Note: the PDK is modified. The flow below ran on IHP SG13G2 with a modified .lib file, in which the cells' delays, pin capacitances and power were randomly rescaled. The results are therefore not those of the original IHP SG13G2. The other PDK files (.lef, .gds, wire RC) are unchanged.

### config.mk
export PLATFORM = ihp-sg13g2
export DESIGN_NAME = bank_req_issuer
export DESIGN_NICKNAME = d
export VERILOG_FILES = /design/src/rtl/bank_pkg.sv /design/src/rtl/bank_gap_cnt.sv /design/src/rtl/bank_req_issuer.sv
export SDC_FILE = /design/constraint.sdc
export NUM_CORES = 1
export LEC_CHECK = 0
export ABC_AREA = 1
export BUFFER_PORTS_ARGS = -buffer_cell sg13g2_buf_1
export CORE_MARGIN = 22
export CORE_UTILIZATION = 54
export DETAILED_ROUTE_END_ITERATION = 12
export GPL_TIMING_DRIVEN = 0
export LIB_FILES = /design/modified/sg13g2_stdcell_typ_1p20V_25C.lib
export PLACE_DENSITY_LB_ADDON = 0.1
export SETUP_SLACK_MARGIN = 0.4
export SLEW_MARGIN = 20
export SYNTH_ARGS = -nofsm -noshare
export SYNTH_HDL_FRONTEND = slang
export SYNTH_SLANG_ARGS = --single-unit
### constraint.sdc
create_clock -name clk -period 2.4 [get_ports clk]
set_input_delay 0.12 -clock clk [delete_from_list [all_inputs] [get_ports clk]]
set_output_delay 0.12 -clock clk [all_outputs]
set_load 0.01 [all_outputs]
### src/rtl/bank_pkg.sv
// Shared types and default parameters for the bank request issuer.
//   state_t   : issuer FSM states (IDLE, CMD, WAIT)
//   op_t      : operation held for the current bank access (write, read, verify read)
//   cnt_width : width needed for a down-counter that must hold max_val
package bank_pkg;

    localparam int BANK_AW     = 6;
    localparam int BANK_DW     = 16;
    localparam int BANK_WR_GAP = 2;
    localparam int BANK_RD_GAP = 3;
    localparam int BANK_RD_LAT = 2;

    typedef enum logic [1:0] {
        IDLE = 2'd0,
        CMD  = 2'd1,
        WAIT = 2'd2
    } state_t;

    typedef enum logic [1:0] {
        OP_WR  = 2'd0,
        OP_RD  = 2'd1,
        OP_VFY = 2'd2
    } op_t;

    function automatic int cnt_width(input int max_val);
        return (max_val < 2) ? 1 : $clog2(max_val + 1);
    endfunction

endpackage

### src/rtl/bank_gap_cnt.sv
// Loadable down-counter with terminal-count flags. Used both for the command
// spacing gap and for locating the sense-amp sample point.
//   clk, rst  : clock, synchronous active-high reset
//   load      : load load_val (takes priority over dec)
//   load_val  : value to load
//   dec       : decrement by one, saturating at zero
//   zero      : count is 0
//   last      : count is 1 (next decrement reaches zero)
module bank_gap_cnt
    import bank_pkg::*;
#(
    parameter int W = 2
) (
    input  logic         clk,
    input  logic         rst,
    input  logic         load,
    input  logic [W-1:0] load_val,
    input  logic         dec,
    output logic         zero,
    output logic         last
);

    logic [W-1:0] cnt;

    always_ff @(posedge clk) begin
        if (rst) begin
            cnt <= '0;
        end else if (load) begin
            cnt <= load_val;
        end else if (dec && (cnt != '0)) begin
            cnt <= cnt - W'(1);
        end
    end

    assign zero = (cnt == '0);
    assign last = (cnt == W'(1));

endmodule

### src/rtl/bank_req_issuer.sv
// Host-side initiator for the SRAM/CIM bank controller. Accepts one host
// request at a time, issues a single w_en or r_en strobe, holds address/data
// for the whole bank operation, enforces command spacing and returns read
// data as a one-cycle response pulse.
//
// Optional feature: define BANK_WR_VERIFY_EN to follow every write with an
// internal verify read of the same address; a mismatch pulses wr_err.
// Without it wr_err is constant 0.
//
// Ports:
//   clk, rst               : clock, synchronous active-high reset
//   req_valid/req_ready    : host request handshake
//   req_we/addr/wdata      : request op (1 = write), address, write data
//   rsp_valid/rsp_rdata    : one-cycle read response
//   w_en/r_en              : strobes to the bank controller
//   bank_addr/bank_wdata   : address/data held for the bank operation
//   sa_dout                : sense-amp output
//   wr_err                 : write-verify mismatch pulse
//
// state | meaning
// IDLE  | ready for a host request
// CMD   | strobe cycle (w_en or r_en high)
// WAIT  | command spacing; gap counter running down
module bank_req_issuer
    import bank_pkg::*;
#(
    parameter int AW     = BANK_AW,
    parameter int DW     = BANK_DW,
    parameter int WR_GAP = BANK_WR_GAP,
    parameter int RD_GAP = BANK_RD_GAP,
    parameter int RD_LAT = BANK_RD_LAT
) (
    input  logic          clk,
    input  logic          rst,
    input  logic          req_valid,
    output logic          req_ready,
    input  logic          req_we,
    input  logic [AW-1:0] req_addr,
    input  logic [DW-1:0] req_wdata,
    output logic          rsp_valid,
    output logic [DW-1:0] rsp_rdata,
    output logic          w_en,
    output logic          r_en,
    output logic [AW-1:0] bank_addr,
    output logic [DW-1:0] bank_wdata,
    input  logic [DW-1:0] sa_dout,
    output logic          wr_err
);

    localparam int CW = cnt_width((WR_GAP > RD_GAP) ? WR_GAP : RD_GAP);

    state_t        state;
    op_t           op;
    logic          lat_armed;

    logic          gap_load;
    logic [CW-1:0] gap_load_val;
    logic          gap_last;
    logic          lat_load;
    logic          lat_zero;
    logic          cnt_dec;
    logic          sample;
    logic          op_done;
    logic          unused_gap_zero;
    logic          unused_lat_last;

    // Both counters are loaded in CMD and run down during WAIT.
    assign gap_load     = (state == CMD);
    assign gap_load_val = (op == OP_WR) ? CW'(WR_GAP - 1) : CW'(RD_GAP - 1);
    assign lat_load     = (state == CMD) && (op != OP_WR);
    assign cnt_dec      = (state == WAIT);

    // The sample point always falls inside WAIT since RD_LAT < RD_GAP.
    assign sample = (state == WAIT) && lat_armed && lat_zero;

    // Leave WAIT on the edge where the gap counter reaches zero. A write gap
    // of one cycle has no WAIT cycle at all, so it finishes straight from CMD.
    assign op_done = ((state == CMD) && (op == OP_WR) && (WR_GAP == 1)) ||
                     ((state == WAIT) && gap_last);

    bank_gap_cnt #(.W(CW)) u_gap_cnt (
        .clk      (clk),
        .rst      (rst),
        .load     (gap_load),
        .load_val (gap_load_val),
        .dec      (cnt_dec),
        .zero     (unused_gap_zero),
        .last     (gap_last)
    );

    bank_gap_cnt #(.W(CW)) u_lat_cnt (
        .clk      (clk),
        .rst      (rst),
        .load     (lat_load),
        .load_val (CW'(RD_LAT - 1)),
        .dec      (cnt_dec),
        .zero     (lat_zero),
        .last     (unused_lat_last)
    );

    always_ff @(posedge clk) begin
        if (rst) begin
            state      <= IDLE;
            op         <= OP_WR;
            lat_armed  <= 1'b0;
            req_ready  <= 1'b1;
            w_en       <= 1'b0;
            r_en       <= 1'b0;
            rsp_valid  <= 1'b0;
            rsp_rdata  <= '0;
            wr_err     <= 1'b0;
            bank_addr  <= '0;
            bank_wdata <= '0;
        end else begin
            w_en      <= 1'b0;
            r_en      <= 1'b0;
            rsp_valid <= 1'b0;
            wr_err    <= 1'b0;

            if (lat_load) begin
                lat_armed <= 1'b1;
            end else if (sample) begin
                lat_armed <= 1'b0;
            end

            if (sample) begin
                if (op == OP_VFY) begin
`ifdef BANK_WR_VERIFY_EN
                    wr_err <= (sa_dout != bank_wdata);
`endif
                end else begin
                    rsp_valid <= 1'b1;
                    rsp_rdata <= sa_dout;
                end
            end

            case (state)
                IDLE: begin
                    if (req_valid) begin
                        bank_addr <= req_addr;
                        if (req_we) begin
                            bank_wdata <= req_wdata;
                        end
                        op        <= req_we ? OP_WR : OP_RD;
                        w_en      <= req_we;
                        r_en      <= !req_we;
                        req_ready <= 1'b0;
                        state     <= CMD;
                    end
                end
                CMD, WAIT: begin
                    if (op_done) begin
`ifdef BANK_WR_VERIFY_EN
                        if (op == OP_WR) begin
                            // Skip IDLE: re-read the same address to verify.
                            op    <= OP_VFY;
                            r_en  <= 1'b1;
                            state <= CMD;
                        end else
`endif
                        begin
                            req_ready <= 1'b1;
                            state     <= IDLE;
                        end
                    end else begin
                        state <= WAIT;
                    end
                end
                default: begin
                    req_ready <= 1'b1;
                    state     <= IDLE;
                end
            endcase
        end
    end

endmodule
### ihp-sg13g2_excerpts/config.mk
# Excerpt of ihp-sg13g2/config.mk
# A value set with ?= is a default, which the design's own settings replace.
export DONT_USE_CELLS += \
sg13g2_lgcp_1 \
sg13g2_sighold \
sg13g2_slgcp_1 \
sg13g2_dfrbp_2
export IO_PLACER_V ?= Metal2
export IO_PLACER_H ?= Metal3
export MIN_ROUTING_LAYER    ?= Metal2
export MAX_ROUTING_LAYER    ?= Metal5
### ihp-sg13g2_excerpts/tech.lef
# Excerpt of ihp-sg13g2/lef/sg13g2_tech.lef
LAYER Metal2
  TYPE ROUTING ;
  DIRECTION VERTICAL ;
  PITCH 0.48 ;
  WIDTH 0.20 ;
END Metal2
LAYER Metal3
  TYPE ROUTING ;
  DIRECTION HORIZONTAL ;
  PITCH 0.42 ;
  WIDTH 0.20 ;
END Metal3
LAYER Metal4
  TYPE ROUTING ;
  DIRECTION VERTICAL ;
  PITCH 0.48 ;
  WIDTH 0.20 ;
END Metal4
LAYER Metal5
  TYPE ROUTING ;
  DIRECTION HORIZONTAL ;
  PITCH 0.42 ;
  WIDTH 0.20 ;
END Metal5
# Excerpt of ihp-sg13g2/lef/sg13g2_stdcell.lef
SITE CoreSite
  CLASS CORE ;
  SIZE 0.48 BY 3.78 ;
END CoreSite
### ihp-sg13g2_excerpts/setRC.tcl
# Excerpt of ihp-sg13g2/setRC.tcl
# Resistance in kohm and capacitance in pF, per um of wire. Final timing uses extracted values instead.
set_layer_rc -layer Metal2 -resistance 2.53519E-03 -capacitance 1.69121E-04
set_layer_rc -layer Metal3 -resistance 1.54329E-03 -capacitance 1.82832E-04
set_layer_rc -layer Metal4 -resistance 6.31424E-04 -capacitance 1.66454E-04
set_layer_rc -layer Metal5 -resistance 6.84051E-04 -capacitance 8.57431E-05
set_wire_rc -signal -resistance 2.07259E-03 -capacitance 1.73072E-04
set_wire_rc -clock -resistance 2.48603E-03 -capacitance 1.44812E-04
### ihp-sg13g2_excerpts/modified/cells.lib
/* Modified .lib (not the original IHP SG13G2 values) */
/* An excerpt, not the whole library; the values are the modified ones that the flow read. It holds,
   for a selection of cell families, the type with the most instances after synthesis of run 1. It
   also covers part of the worst setup path after layout of run 1. Delay tables are given for some
   arcs of that path, cut to the rows and columns near its slews and loads. Further tables are
   examples, with their first few index points only. Everything else is left out. */
/* /design/modified/sg13g2_stdcell_typ_1p20V_25C.lib (modified) */
library (sg13g2_stdcell_typ_1p20V_25C) {
  delay_model : table_lookup;
  capacitive_load_unit (1,pf);
  leakage_power_unit : "1pW";
  time_unit : "1ns";
  voltage_unit : "1V";
  nom_voltage : 1.2;
  power_lut_template (POWER_7x7ds1) {
    variable_1 : input_transition_time;
    variable_2 : total_output_net_capacitance;
  }
  lu_table_template (TIMING_DELAY_7x7ds1) {
    variable_1 : input_net_transition;
    variable_2 : total_output_net_capacitance;
  }
  power_lut_template (passive_POWER_7x1ds1) {
    variable_1 : input_transition_time;
  }
  cell (sg13g2_a21oi_1) {
    area : 9.072;
    cell_leakage_power : 65.2519;
    pin (Y) {
      direction : "output";
      function : "!((A1*A2)+B1)";
      timing () {
        related_pin : "A1";
        timing_sense : negative_unate;
        timing_type : combinational;
        cell_rise (TIMING_DELAY_7x7ds1) {
          index_1 ("0.0186, 0.0966, 0.174");
          index_2 ("0.001, 0.0234");
          values ( \
            "0.073649, 0.280564", \
            "0.114057, 0.331524", \
            "0.136176, 0.37437" \
          );
        }
      }
    }
    pin (A1) {
      direction : "input";
      capacitance : 0.0036167;
    }
    pin (A2) {
      direction : "input";
      capacitance : 0.00365939;
    }
    pin (B1) {
      direction : "input";
      capacitance : 0.00345395;
    }
  }
  cell (sg13g2_and2_1) {
    area : 9.072;
    cell_leakage_power : 88.0704;
    pin (X) {
      direction : "output";
      function : "(A*B)";
      timing () {
        related_pin : "A";
        timing_sense : positive_unate;
        timing_type : combinational;
        cell_rise (TIMING_DELAY_7x7ds1) {
          index_1 ("0.0186, 0.0966, 0.174");
          index_2 ("0.001, 0.0234, 0.039");
          values ( \
            "0.0556899, 0.113469, 0.150179", \
            "0.0827292, 0.141326, 0.177972", \
            "0.100473, 0.159764, 0.1966" \
          );
        }
      }
    }
    pin (A) {
      direction : "input";
      capacitance : 0.0030765;
    }
    pin (B) {
      direction : "input";
      capacitance : 0.00306871;
    }
  }
  cell (sg13g2_buf_2) {
    area : 9.072;
    pin (X) {
      direction : "output";
      function : "A";
      timing () {
        related_pin : "A";
        timing_sense : positive_unate;
        timing_type : combinational;
        cell_fall (TIMING_DELAY_7x7ds1) {
          index_1 ("0.0186, 0.0966, 0.174");
          index_2 ("0.0468, 0.078");
          values ( \
            "0.165467, 0.212903", \
            "0.216201, 0.263752", \
            "0.250974, 0.298732" \
          );
        }
      }
    }
    pin (A) {
      direction : "input";
      capacitance : 0.00309073;
    }
  }
  cell (sg13g2_buf_8) {
    area : 23.5872;
    cell_leakage_power : 353.272;
    pin (X) {
      direction : "output";
      function : "A";
    }
    pin (A) {
      direction : "input";
      capacitance : 0.0101076;
    }
  }
  cell (sg13g2_dfrbpq_1) {
    area : 48.9888;
    cell_leakage_power : 255.258;
    pin (Q) {
      direction : "output";
      function : "IQ";
      timing () {
        related_pin : "CLK";
        timing_sense : non_unate;
        timing_type : rising_edge;
        cell_fall (TIMING_DELAY_7x7ds1) {
          index_1 ("0.0186, 0.0966, 0.174");
          index_2 ("0.001, 0.0234, 0.039");
          values ( \
            "0.231428, 0.313677, 0.365596", \
            "0.287841, 0.370279, 0.422404", \
            "0.325766, 0.40816, 0.460229" \
          );
        }
      }
    }
    pin (CLK) {
      direction : "input";
      capacitance : 0.00420991;
      internal_power () {
        rise_power (passive_POWER_7x1ds1) {
          index_1 ("0.0186, 0.0966");
          values ( \
            "0.00927931, 0.00895482" \
          );
        }
      }
    }
    pin (D) {
      direction : "input";
      capacitance : 0.00215782;
    }
    pin (RESET_B) {
      direction : "input";
      capacitance : 0.00773172;
    }
    ff (IQ,IQN) {
      clear : "RESET_B'";
      clocked_on : "CLK";
      next_state : "D";
    }
  }
  cell (sg13g2_inv_1) {
    area : 5.4432;
    cell_leakage_power : 24.5712;
    pin (Y) {
      direction : "output";
      function : "!(A)";
      timing () {
        related_pin : "A";
        timing_sense : negative_unate;
        timing_type : combinational;
        cell_rise (TIMING_DELAY_7x7ds1) {
          index_1 ("0.0186, 0.0966");
          index_2 ("0.001, 0.0234");
          values ( \
            "0.0271454, 0.112064", \
            "0.0525801, 0.16814" \
          );
        }
      }
    }
    pin (A) {
      direction : "input";
      capacitance : 0.00389973;
    }
  }
  cell (sg13g2_nand2_1) {
    area : 7.2576;
    cell_leakage_power : 45.4975;
    pin (Y) {
      direction : "output";
      function : "!(A*B)";
      internal_power () {
        related_pin : "B";
        rise_power (POWER_7x7ds1) {
          index_1 ("0.0186, 0.0966, 0.174");
          index_2 ("0.001, 0.0234");
          values ( \
            "0.00172634, 0.00185691", \
            "0.00159133, 0.00173643", \
            "0.00169429, 0.00168186" \
          );
        }
      }
    }
    pin (A) {
      direction : "input";
      capacitance : 0.00308795;
    }
    pin (B) {
      direction : "input";
      capacitance : 0.00318659;
    }
  }
  cell (sg13g2_nand2b_1) {
    area : 9.072;
    pin (Y) {
      direction : "output";
      function : "!(!A_N*B)";
      timing () {
        related_pin : "B";
        timing_sense : negative_unate;
        timing_type : combinational;
        cell_fall (TIMING_DELAY_7x7ds1) {
          index_1 ("0.0966, 0.174");
          index_2 ("0.001, 0.0234, 0.039");
          values ( \
            "0.0666743, 0.183083, 0.253803", \
            "0.0822142, 0.216726, 0.29097" \
          );
        }
      }
    }
    pin (A_N) {
      direction : "input";
      capacitance : 0.00239913;
    }
    pin (B) {
      direction : "input";
      capacitance : 0.00323715;
    }
  }
  cell (sg13g2_nor2_1) {
    area : 7.2576;
    cell_leakage_power : 57.2172;
    pin (Y) {
      direction : "output";
      function : "!(A+B)";
      internal_power () {
        related_pin : "B";
        rise_power (POWER_7x7ds1) {
          index_1 ("0.0186, 0.0966");
          index_2 ("0.001, 0.0234");
          values ( \
            "0.00255497, 0.00303285", \
            "0.00245955, 0.00274313" \
          );
        }
      }
    }
    pin (A) {
      direction : "input";
      capacitance : 0.00361841;
    }
    pin (B) {
      direction : "input";
      capacitance : 0.00347368;
    }
  }
  cell (sg13g2_nor3_1) {
    area : 9.072;
    pin (Y) {
      direction : "output";
      function : "!(A+B+C)";
      timing () {
        related_pin : "B";
        timing_sense : negative_unate;
        timing_type : combinational;
        cell_fall (TIMING_DELAY_7x7ds1) {
          index_1 ("0.0186, 0.0966");
          index_2 ("0.001, 0.0234, 0.039");
          values ( \
            "0.028181, 0.079115, 0.113462", \
            "0.0571962, 0.127117, 0.163999" \
          );
        }
      }
    }
    pin (A) {
      direction : "input";
      capacitance : 0.00358307;
    }
    pin (B) {
      direction : "input";
      capacitance : 0.00359649;
    }
    pin (C) {
      direction : "input";
      capacitance : 0.00344952;
    }
  }
  cell (sg13g2_o21ai_1) {
    area : 9.072;
    cell_leakage_power : 60.7872;
    pin (Y) {
      direction : "output";
      function : "!((A1+A2)*B1)";
      timing () {
        related_pin : "A1";
        timing_sense : negative_unate;
        timing_type : combinational;
        cell_rise (TIMING_DELAY_7x7ds1) {
          index_1 ("0.0186, 0.0966, 0.174");
          index_2 ("0.001, 0.0234");
          values ( \
            "0.0728572, 0.243753", \
            "0.10393, 0.279075", \
            "0.124134, 0.309304" \
          );
        }
      }
    }
    pin (A1) {
      direction : "input";
      capacitance : 0.00488875;
    }
    pin (A2) {
      direction : "input";
      capacitance : 0.00484387;
    }
    pin (B1) {
      direction : "input";
      capacitance : 0.00465396;
    }
  }
  cell (sg13g2_tiehi) {
    area : 7.2576;
    cell_leakage_power : 22.0651;
    pin (L_HI) {
      direction : "output";
      function : "1";
    }
  }
}
The following results are with the modified .lib, not the original.
After elaboration in Yosys (flattened, before gate mapping)
Cells that the tools add are included.
{ "op_classes": {"mux": 15, "eq_ne": 6, "addsub": 2, "n_reduce_logical": 24, "bitwise": 4} }
{ "ops": {"columns": ["cell", "count"], "rows": [
  ["$reduce_bool 2->1", 6],
  ["$mux 2", 5],
  ["$mux 1", 8],
  ["$logic_and 1x1->1", 6],
  ["$logic_not 2->1", 3],
  ["$reduce_and 2->1", 3],
  ["$reduce_or 2->1", 3],
  ["$eq 2x1->1 const B", 2],
  ["$eq 2x2->1 const B", 2],
  ["$ne 2x2->1 const B", 2],
  ["$not 1->1", 4],
  ["$pmux 2 s2", 1],
  ["$sub 2x1->2 const B", 2],
  ["$reduce_and 3->1", 1],
  ["$reduce_or 3->1", 1],
  ["$pmux 1 s2", 1],
  ["$logic_not 1->1", 1]
]} }
{ "totals": {"register_bits": 51} }

Longest topological paths before layout
Gate-level depths: netlist of run 1.
{ "depth": {"word_depth": 5, "depth_mapped": 7} }

Modules after synthesis
Synthesis of run 1 repeated with hierarchy kept, for this count alone.
{ "hier_totals": {"hier_cells": 246, "hier_area_um2": 4042.5} }
{ "modules_own_cells": {"columns": ["module", "cells_each", "area_per_inst_um2", "n_inst", "seq_area_each_um2"], "rows": [
  ["bank_req_issuer", 204, 3538.1, 1, 2253.5],
  ["bank_gap_cnt", 21, 252.2, 2, 98.0]
]} }

Worst setup path before layout of run 1
No wires, ideal clock.
{ "synth_path": {"kind": "reg-to-reg", "from": "register state[0]", "to": "register rsp_rdata[10]", "t_required_ps": 2202, "synth_period_minus_slack_ps": 1210, "t_arrival_ps": 1012, "n_path_buf": 1, "slack_ps": 1190, "setup_time_ps": 198, "stages_incl_launch_ff": 8, "cell_sequence": "dfrbpq_1 nand2b_2 nor2_2 inv_2 nor2_2 buf_8 nor2_2 nor3_2"} }
{ "synth_between": {"elab_chain_len": 4} }
{ "synth_lines": {"columns": ["element", "line", "source"], "rows": [
  ["from (decl)", "bank_req_issuer.sv:52", "state_t state;"],
  ["from (signal assigned)", "bank_req_issuer.sv:103", "state <= IDLE;"],
  ["from (signal assigned)", "bank_req_issuer.sv:148", "state <= CMD;"],
  ["from (signal assigned)", "bank_req_issuer.sv:163", "state <= IDLE;"],
  ["$eq 2x2->1", "bank_req_issuer.sv:74", "assign sample = (state == WAIT) && lat_armed && lat_zero;"],
  ["$logic_and 1x1->1 (2 in a row)", "bank_req_issuer.sv:74", null],
  ["$reduce_and 2->1 (no line)", null, null],
  ["to (signal assigned)", "bank_req_issuer.sv:133", "rsp_rdata <= sa_dout;"],
  ["to (decl)", "bank_req_issuer.sv:41", "output logic [DW-1:0] rsp_rdata,"]
]} }
No other way between the ends.
A chain may end at the register's enable or synchronous reset.

Worst setup path in the final report of run 1
{ "layout_path": {"from": "register state[0]", "to": "register rsp_rdata[1]"} }
The elaborated chain is that of the path after synthesis.

The excerpt's cells in the synthesized netlist of run 1
{ "synth_cells_by_type": {"columns": ["cell_type", "count", "area_um2"], "rows": [
  ["dfrbpq_1", 50, 2449.4],
  ["nor2_1", 31, 225.0],
  ["nand2_1", 29, 210.5],
  ["inv_1", 28, 152.4],
  ["o21ai_1", 23, 208.7],
  ["a21oi_1", 8, 72.6],
  ["nor3_1", 7, 63.5],
  ["buf_8", 5, 117.9],
  ["and2_1", 5, 45.4],
  ["buf_2", 1, 9.1],
  ["nand2b_1", 1, 9.1],
  ["tiehi", 1, 7.3],
  ["other types (11)", 39, 457.2],
  ["total", 228, 4028.0]
]} }

Worst setup path after layout of run 1, arc by arc
Extracted parasitics: loads include the wires, and delays are computed at the effective capacitance, not at the whole load.
{ "layout_path_start": {"kind": "reg-to-reg", "launch_clk_at_ns": 0.3446} }
{ "layout_arcs": {"columns": ["cell_type", "arc", "edge_in_out", "input_wire_delay_ns", "input_slew_ns", "fanout", "load_pF", "arc_delay_ns", "out_arrival_ns"], "rows": [
  ["dfrbpq_1", "CLK->Q", "rise->fall", 0.0000, 0.0772, 3, 0.0146, 0.3238, 0.6684],
  ["nand2b_2", "A_N->Y", "fall->fall", 0.0001, 0.0793, 4, 0.0193, 0.1696, 0.8380],
  ["nor2_2", "B->Y", "fall->rise", 0.0001, 0.0907, 4, 0.0219, 0.1290, 0.9671],
  ["nand2b_1", "B->Y", "rise->fall", 0.0002, 0.1171, 1, 0.0052, 0.0938, 1.0611],
  ["buf_4", "A->X", "fall->fall", 0.0000, 0.0576, 2, 0.0092, 0.1172, 1.1784],
  ["buf_2", "A->X", "fall->fall", 0.0001, 0.0316, 8, 0.0482, 0.1757, 1.3542],
  ["nor2_1", "B->Y", "fall->rise", 0.0003, 0.1117, 1, 0.0044, 0.0860, 1.4405],
  ["nor3_1", "B->Y", "rise->fall", 0.0000, 0.0719, 1, 0.0026, 0.0526, 1.4931],
  ["dlygate4sd3_1", "A->X", "fall->fall", 0.0000, 0.0321, 1, 0.0034, 0.5060, 1.9991]
]} }
{ "layout_path_end": {"t_arrival_ns": 1.9992, "t_required_ns": 2.5863, "slack_ns": 0.5871} }

The following results are with the modified .lib, not the original.
==> flow_summary.ini, run 1 <==
[route]
avgRoutedWirePerCell_um = 21.5
finalWirelength_um = 8850
drt-pass1-iter-count = 4
drcViolationCount = 0
dr.first_iter.drc_count = 78
postRouteAntennaNets = 0
num_vias = 1898
drt-vias-per-instance = 4.61

[global_route]
grt_pass1_wl_um = 13100
grt_max_degree = 9
antenna_found_initial = 0
gr-total-overflow = 0
grt_pass1_vias = 1864
grt_usage_pct = 7.09

[clocking]
cts-root-buf = buf_4
cts.sinks = 50
clk_latency_ns = 0.35
tritoncts = built
cts_buffers = 9
clk_pin_slew_ns = 0.08
cts_max_level = 3
cts_buffer_depth = 2

[synth]
syn_area_um2 = 4030
ys_warn_count = 1
synth_top_cell_area_share_pct = 60.8
syn_inst = 228
synth.avg_cell_area_um2 = 17.7
seq_area_frac_synth_pct = 60.8
synth_most_common_cell = dfrbpq_1
ys_types = 23
ys_seq_elements = 50
synthTopCellsByCount = 50 x dfrbpq_1, 31 x nor2_1, 29 x nand2_1
synth_area_leaders = dfrbpq_1 61%, nor2_1 5.6%, nand2_1 5.2%
synth-main-ff-cell = dfrbpq_1
yosysTopAreaCell = dfrbpq_1

[sta]
setup_tns_ns = 0
finalClockSkew_ns = 0.00520
drv_fanout = 0
slew_viol_final = 0
hold_viol = 0
rsz0062_at_grt = false
fmax_ghz = 0.552
finalCritPeriodShare_pct = 75.5
setup_viol = 0
worst_pin_slew_ns = 0.375
fin_hold_ws_ns = 0.00725
slew_headroom_pct = 85.0
period_needed_ns = 1.81

[layout]
areaGrowthSynthToFinish_pct = 41.5
fillers = 291
n_antenna_cell = 0
nets = 450
drive_gt1_share_pct = 12.6

[worst_setup_path]
cp-end-kind = flop
cp.arrival_ns = 2.00
startpoint_type = flop
critPathMaxFanout = 8
required_ns = 2.59
ff2ff_path_depth = 8
path_class = reg -> reg

[place]
gp_congestion = 0.543
place_hpwl_um = 6470
port_buffers = 82

[die]
dieArea_um2 = 17000
coreArea_um2 = 7150
num_rows = 22
die_h_um = 130
start_util_pct = 56.4
nWellTaps = 0
io_pins = 85
dieWidth_um = 130

[power]
vdd_ir_drop_max_mv = 3.62
power_mw = 1.57
powerDensity_nw_per_um2 = 275
p_leak_nw = 59.4

[status]
status = complete, no violations

[run]
cap_viol_max_count = 0

[hold_path]
hold_class = in -> reg
whs_path_depth = 3
## power by group
part	switching, mW	internal (mW)
logic	0.0882	0.0597
clock network	0.241	0.200
registers	0.0120	0.969
## cell usage in the layout (no fill, tap or decap)
cell type | netlist | routed
buf_1 | 3 | 97
dfrbpq_1 | 50 | 50
tiehi | 1 | 50
nor2_1 | 31 | 31
nand2_1 | 29 | 29
inv_1 | 28 | 28
dlygate4sd3_1 | 0 | 25
o21ai_1 | 23 | 23
buf_4 | 1 | 16
nor2_2 | 14 | 14
nor3_2 | 10 | 10
a21oi_1 | 8 | 8
nor3_1 | 7 | 7
buf_8 | 5 | 5
and2_1 | 5 | 5
inv_2 | 2 | 2
nand3_1 | 2 | 2
nand2_2 | 2 | 2
buf_2 | 1 | 2
nor2b_1 | 2 | 2
nand2b_2 | 1 | 1
nand2b_1 | 1 | 1
nor4_1 | 1 | 1
tielo | 1 | 1
## state kept, by name (all words and copies together), names as in the netlist, 2 cells and up
name,flops
bank_addr,6
bank_wdata,16
rsp_rdata,16
state,2
u_gap_cnt.cnt,2
u_lat_cnt.cnt,2
## worst paths after layout
path / startpoint / to / slack, ns
worst max-delay path: state[0] / rsp_rdata[1] / 0.59
worst min-delay path: req_wdata[0] / bank_wdata[0] / 0.007
worst max register to register: state[0] / rsp_rdata[1] / 0.59
worst min register to register: req_ready / req_ready / 0.45
## routing by layer
metal   wire (um)  global-route usage, %
Metal5          0                      0
Metal2       5310                   20.2
Metal4        195                  0.271
Metal3       3340                   9.34
## logic make-up after synthesis
family / Yosys count / synth area share (%)
simple gates: 105 / 23.6
flops: 50 / 60.8
other cells: 2 / 0.360
compound gates: 31 / 6.98
buf+inv: 40 / 8.20
## worst max-delay path, cell delays in order, from the launching register on
cell           delay (ns)
dfrbpq_1             0.32
nand2b_2             0.17
nor2_2               0.13
nand2b_1             0.09
buf_4                0.12
buf_2                0.18
nor2_1               0.09
nor3_1               0.05
dlygate4sd3_1        0.51
## stage by stage
| step | util [%] | instance area [um^2] | setup slack, ns | cells |
|---|---|---|---|---|
| floorplan | - | 4380 | 1.19 | 277 |
| global placement | 69.7 | 4980 | 1.07 | 359 |
| detailed placement | 70.6 | 5040 | 0.597 | 368 |
| CTS | 78.2 | 5590 | 0.513 | 403 |
| global route | 79.8 | 5700 | 0.491 | 412 |
| finish | 79.8 | 5700 | 0.587 | 412 |
## layout make-up
type / count / area [um^2] / share of cell area [%]
sequential: 50 / 2450 / 43.0
multi-input combinational: 136 / 1230 / 21.6
timing repair buffer: 120 / 1100 / 19.3
tie: 51 / 370 / 6.49
clock buffer: 15 / 218 / 3.82
inverter: 30 / 167 / 2.93
buffer: 10 / 163 / 2.86
## repair_timing
| action | 4_1_cts | 5_1_grt |
|---|---|---|
| setup buffers | 0 | 4 |
| resized for setup | 0 | 1 |
| hold buffers | 20 | 5 |
| hold endpoints to repair | 21 | 5 |
| endpoints found under the setup margin | 0 | 3 |
Power figures use the tool's default switching activity.
==> run 2: changes to the inputs <==
Settings changed: CORE_UTILIZATION 54 to 50.
Clock period 2.4 ns to 1.85 ns, I/O delays scaled along.
The following results are with the modified .lib, not the original.
==> flow_summary.ini, run 2 (synthesis results as in run 1) <==
[clocking]
clk_latency_ns = 0.34
clk_pin_slew_ns = 0.08
cts_buffers = 9
cts_buffer_depth = 2
cts_max_level = 3
tritoncts = built
cts.sinks = 50
cts-root-buf = buf_4

[sta]
setup_viol = 0
period_needed_ns = 1.44
fin_hold_ws_ns = 0.0177
drv_fanout = 0
setup_tns_ns = 0
slew_headroom_pct = 86.4
finalCritPeriodShare_pct = 77.6
finalClockSkew_ns = 0.00566
hold_viol = 0
slew_viol_final = 0
rsz0062_at_grt = true
worst_pin_slew_ns = 0.340
fmax_ghz = 0.696

[worst_setup_path]
startpoint_type = flop
cp.arrival_ns = 1.59
critPathMaxFanout = 3
path_class = reg -> reg
cp-end-kind = flop
required_ns = 2.00

[layout]
areaGrowthSynthToFinish_pct = 51.9
reg_top3 = bank_wdata (16), rsp_rdata (16), bank_addr (6)
fin_cells = 432
nets = 470
final_cell_mix = 100 x buf_1, 50 x tiehi, 47 x dfrbpq_1
layout_commonest_cell = buf_1
n_antenna_cell = 0
drive_gt1_share_pct = 16.9

[power]
vdd_ir_drop_max_mv = 5.36
p_leak_nw = 67.8
powerDensity_nw_per_um2 = 336

[place]
port_buffers = 82
placedCellCount = 368
place_hpwl_um = 6360
gp_congestion = 0.515

[route]
dr_wl_metal3_um = 3580
drt-vias-per-instance = 4.55
wirelength_metal2_um = 5430
dr.first_iter.drc_count = 56
avgRoutedWirePerCell_um = 21.0
finalWirelength_um = 9090
postRouteAntennaNets = 0
drcViolationCount = 0
wl_metal4_um = 84
num_vias = 1967
drt-pass1-iter-count = 4

[die]
io_pins = 85
die_h_um = 134
num_rows = 23
start_util_pct = 51.9
coreArea_um2 = 7760
dieWidth_um = 134
dieArea_um2 = 17900
nWellTaps = 0

[global_route]
grt_max_degree = 9
grt_usage_pct = 7.05
antenna_found_initial = 0
grt_pass1_vias = 2054
gr-total-overflow = 0
grt_pass1_wl_um = 13600

[run]
cap_viol_max_count = 0

[status]
status = complete, no violations

[hold_path]
hold_class = in -> reg
==> run 2: cell types whose count changed in the layout (fill, tap and decap cells not counted), moves of 2 or more <==
cell and change:
buf_16 +3, buf_8 +2, dlygate4sd3_1 +8, dfrbpq_1 -3, buf_2 +3, buf_1 +3, dfrbpq_2 +3, nor2_1 -7
nor2_2 +7
==> run 2: power by group <==
group          internal (mW)  switching [mW]
clock                  0.260           0.310
combinational         0.0929           0.119
sequential              1.26          0.0155
total                   1.61           0.445
==> run 2: critical path: stages (launching register included) <==
cell and delay (ns):
dfrbpq_2 0.32, nand2b_2 0.14, nor2_2 0.08, buf_1 0.12, buf_1 0.11, buf_1 0.10, buf_1 0.10, buf_2 0.12
nand2_2 0.07, a21oi_2 0.09
==> run 2: final timing paths <==
kind         cells after the start               end  slack [ns]          from
max                              9  u_lat_cnt.cnt[0]        0.41      state[0]
min                              4      bank_addr[0]        0.02           rst
max reg2reg                      9  u_lat_cnt.cnt[0]        0.41      state[0]
min reg2reg                      2      rsp_rdata[4]        0.45  rsp_rdata[4]
==> run 2: cell type report <==
| class | count | area, um^2 |
|---|---|---|
| tie | 51 | 370 |
| inverter | 30 | 167 |
| sequential | 50 | 2450 |
| buffer | 10 | 194 |
| fill | 329 | 1640 |
| multi-input combinational | 136 | 1270 |
| clock buffer | 15 | 218 |
| timing repair buffer | 140 | 1450 |
==> run 2: repair_timing <==
action	4_1_cts	5_1_grt
endpoints found under the setup margin	21	25
resized for setup	19	14
pin swaps	4	6
setup buffers	9	7
endpoints found under the hold margin	34	0
hold buffers	33	0
==> run 2: stage by stage <==
| stage | setup WS (ns) | cell area, um^2 | total power, mW | utilization [%] |
|---|---|---|---|---|
| floorplan | 0.640 | 4380 | 1.40 | - |
| global placement | 0.507 | 4980 | 1.45 | 64.1 |
| detailed placement | 0.0284 | 5040 | 1.46 | 65.0 |
| CTS | 0.406 | 5940 | 2.06 | 76.5 |
| global route | 0.323 | 6120 | 2.13 | 78.8 |
| finish | 0.414 | 6120 | 2.06 | 78.8 |
==> run 2: layer usage <==
metal | share of wire (%) | global-route usage (%) | vias up
Metal1 | - | - | 1098
Metal2 | 60 | 19.5 | 850
Metal3 | 39 | 9.90 | 19
Metal4 | 0.92 | 0 | 0
Metal5 | 0 | 0 | -
==> run 3: changes to the inputs <==
Settings changed: ABC_AREA 1 to 0, CORE_UTILIZATION 50 to 47.
Clock period 1.85 ns to 1.23 ns, I/O delays scaled along.
The following results are with the modified .lib, not the original.
==> flow_summary.ini, run 3 <==
[route]
num_vias = 2307
dr.first_iter.drc_count = 152
avgRoutedWirePerCell_um = 25.0
drcViolationCount = 0
drt-pass1-iter-count = 4
postRouteAntennaNets = 0
drt-vias-per-instance = 4.85
finalWirelength_um = 11900

[sta]
drv_fanout = 0
setup_viol = 48
rsz0062_at_grt = true
fmax_ghz = 0.601
fin_hold_ws_ns = 0.152
worst_pin_slew_ns = 0.322
finalCritPeriodShare_pct = 135
finalClockSkew_ns = 0.0141
setup_tns_ns = -10.77
hold_viol = 0
slew_viol_final = 0
slew_headroom_pct = 87.2
period_needed_ns = 1.66
setup_ws_ns = -0.433

[global_route]
grt_pass1_vias = 2341
grt_pass1_wl_um = 15900
grt_max_degree = 9
antenna_found_initial = 0
grt_usage_pct = 7.26
gr-total-overflow = 0

[place]
pre_cts_slack_ns = -1.27
gp_congestion = 0.529
place_hpwl_um = 7120
port_buffers = 82

[clocking]
clk_latency_ns = 0.36
cts_buffers = 9
cts.sinks = 50
cts_buffer_depth = 2
tritoncts = built
cts-root-buf = buf_4
clk_pin_slew_ns = 0.10
cts_max_level = 3

[die]
dieWidth_um = 141
die_h_um = 141
dieArea_um2 = 20000
io_pins = 85
coreArea_um2 = 9160
nWellTaps = 0
start_util_pct = 48.5
num_rows = 25

[layout]
nets = 513
final_cell_mix = 93 x buf_1, 69 x nor2b_1, 50 x tiehi
reg_top3 = bank_wdata (16), rsp_rdata (16), bank_addr (6)
areaGrowthSynthToFinish_pct = 66.4
layout_commonest_cell = buf_1
drive_gt1_share_pct = 22.1
n_antenna_cell = 0
fillers = 330

[synth]
ys_seq_elements = 50
synth_area_leaders = dfrbpq_1 55%, nor2b_1 14%, mux2_1 13%
synth_comb_area_leader = simple AND/OR/NAND/NOR gates
synthTopCellsByCount = 71 x nor2b_1, 50 x dfrbpq_1, 32 x mux2_1
syn_area_um2 = 4450
seq_area_frac_synth_pct = 55.1
synth_xor_area_share_pct = 0
synth_most_common_cell = nor2b_1
synth_compound_area_share_pct = 5.67
synthMuxAreaShare_pct = 13.1
ys_types = 25
yosys.area_share.simple_pct = 19.6
syn_inst = 227
synth_top_cell_area_share_pct = 55.1
synth-main-ff-cell = dfrbpq_1
synth.avg_cell_area_um2 = 19.6
yosysTopAreaCell = dfrbpq_1
ys_warn_count = 1

[worst_setup_path]
crit_chain = nand2b_2 -> buf_8 -> buf_16 -> buf_1 -> buf_16 -> buf_1 -> o21ai_1 -> a21oi_1
crit_family = buffers and inverters
cp.arrival_ns = 1.75
cp-end-kind = flop
startpoint_type = flop
crit_path_max_incr_delay_ns = 0.33
path_class = reg -> reg
required_ns = 1.32
path_buf_inv = 5
critPathSlowestCell = dfrbpq_2
critPathMaxFanout = 7

[status]
violations = negative setup slack
status = complete, but fails checks

[power]
swShare_pct = 22.8
vdd_ir_drop_max_mv = 5.29
p_int_mw = 2.58
pwr-share-clk_pct = 26.9
p_sw_uw = 764
power_mw = 3.35
power.share.sequential_pct = 57.4
p_leak_nw = 87.6
powerDensity_nw_per_um2 = 453
pwr-share-comb_pct = 15.7

[hold_path]
hold_class = in -> reg

[run]
cap_viol_max_count = 0
==> run 3: changes by cell type in the layout (fill, tap and decap cells not counted), moves of 11 or more <==
| cell | change |
|---|---|
| o21ai_1 | -12 |
| mux2_1 | +32 |
| buf_2 | +36 |
| nand2_1 | -26 |
| inv_1 | -23 |
| nor2_1 | -21 |
| nor2b_1 | +67 |
| nor2_2 | -21 |
| buf_8 | +11 |
==> run 3: power by group through the flow <==
stage | logic (mW) | clock network (mW) | registers [mW]
2_1_floorplan | 0.205 | 0 | 1.97
3_3_place_gp | 0.295 | 0 | 1.96
3_5_place_dp | 0.310 | 0 | 1.96
4_1_cts | 0.459 | 0.905 | 1.91
5_1_grt | 0.563 | 0.972 | 1.92
6_report | 0.525 | 0.902 | 1.92
==> run 3: kinds of logic after synthesis <==
kind of cell / after synthesis
compound gates: 26
buf+inv: 23
flops: 50
mux: 32
other cells: 2
simple gates: 94
==> run 3: area by class of cell <==
| type | instances | area (um^2) | area share [%] |
|---|---|---|---|
| Clock buffer | 16 | 225 | 3.04 |
| Inverter | 7 | 52.6 | 0.711 |
| Sequential cell | 50 | 2470 | 33.4 |
| Timing Repair Buffer | 184 | 2260 | 30.6 |
| Multi-Input combinational cell | 152 | 1720 | 23.3 |
| Tie cell | 51 | 370 | 5.00 |
| Buffer | 16 | 290 | 3.93 |
==> run 3: path summary, 6_finish.rpt <==
check | start | to | slack [ns] | cells past startpoint
worst max-delay path | state[1] | bank_addr[5] | -0.43 | 8
worst max register to register | state[1] | bank_addr[5] | -0.43 | 8
worst min-delay path | rst | rsp_valid | 0.15 | 3
worst min register to register | lat_armed | lat_armed | 0.48 | 2
==> run 3: repair_timing <==
item / 4_1_cts / 5_1_grt
gates resized for setup: 74 / 33
hold buffers: 39 / 0
pin swaps: 6 / 6
endpoints found under the setup margin: 92 / 92
setup buffers: 36 / 13
hold endpoints to repair: 39 / 0
==> run 3: through the flow <==
step / area, um^2 / util [%] / cells
after floorplan: 4840 / - / 276
after global placement: 5440 / 59.3 / 358
after detailed placement: 5540 / 60.4 / 372
after CTS: 7020 / 76.6 / 463
after global routing: 7400 / 80.7 / 476
final: 7400 / 80.7 / 476
==> run 3: metal layers <==
metal | vias up | global-route usage [%] | routed length, um
Metal4 | 2 | 0 | 338
Metal5 | - | 0 | 10
Metal1 | 1236 | - | -
Metal2 | 1018 | 19.9 | 7240
Metal3 | 51 | 10.4 | 4320
==> run 3: worst reg2reg max path, stage delays in order, from the launching register on <==
cell	delay, ns
dfrbpq_2	0.33
nand2b_2	0.12
buf_8	0.11
buf_16	0.09
buf_1	0.17
buf_16	0.17
buf_1	0.11
o21ai_1	0.07
a21oi_1	0.23
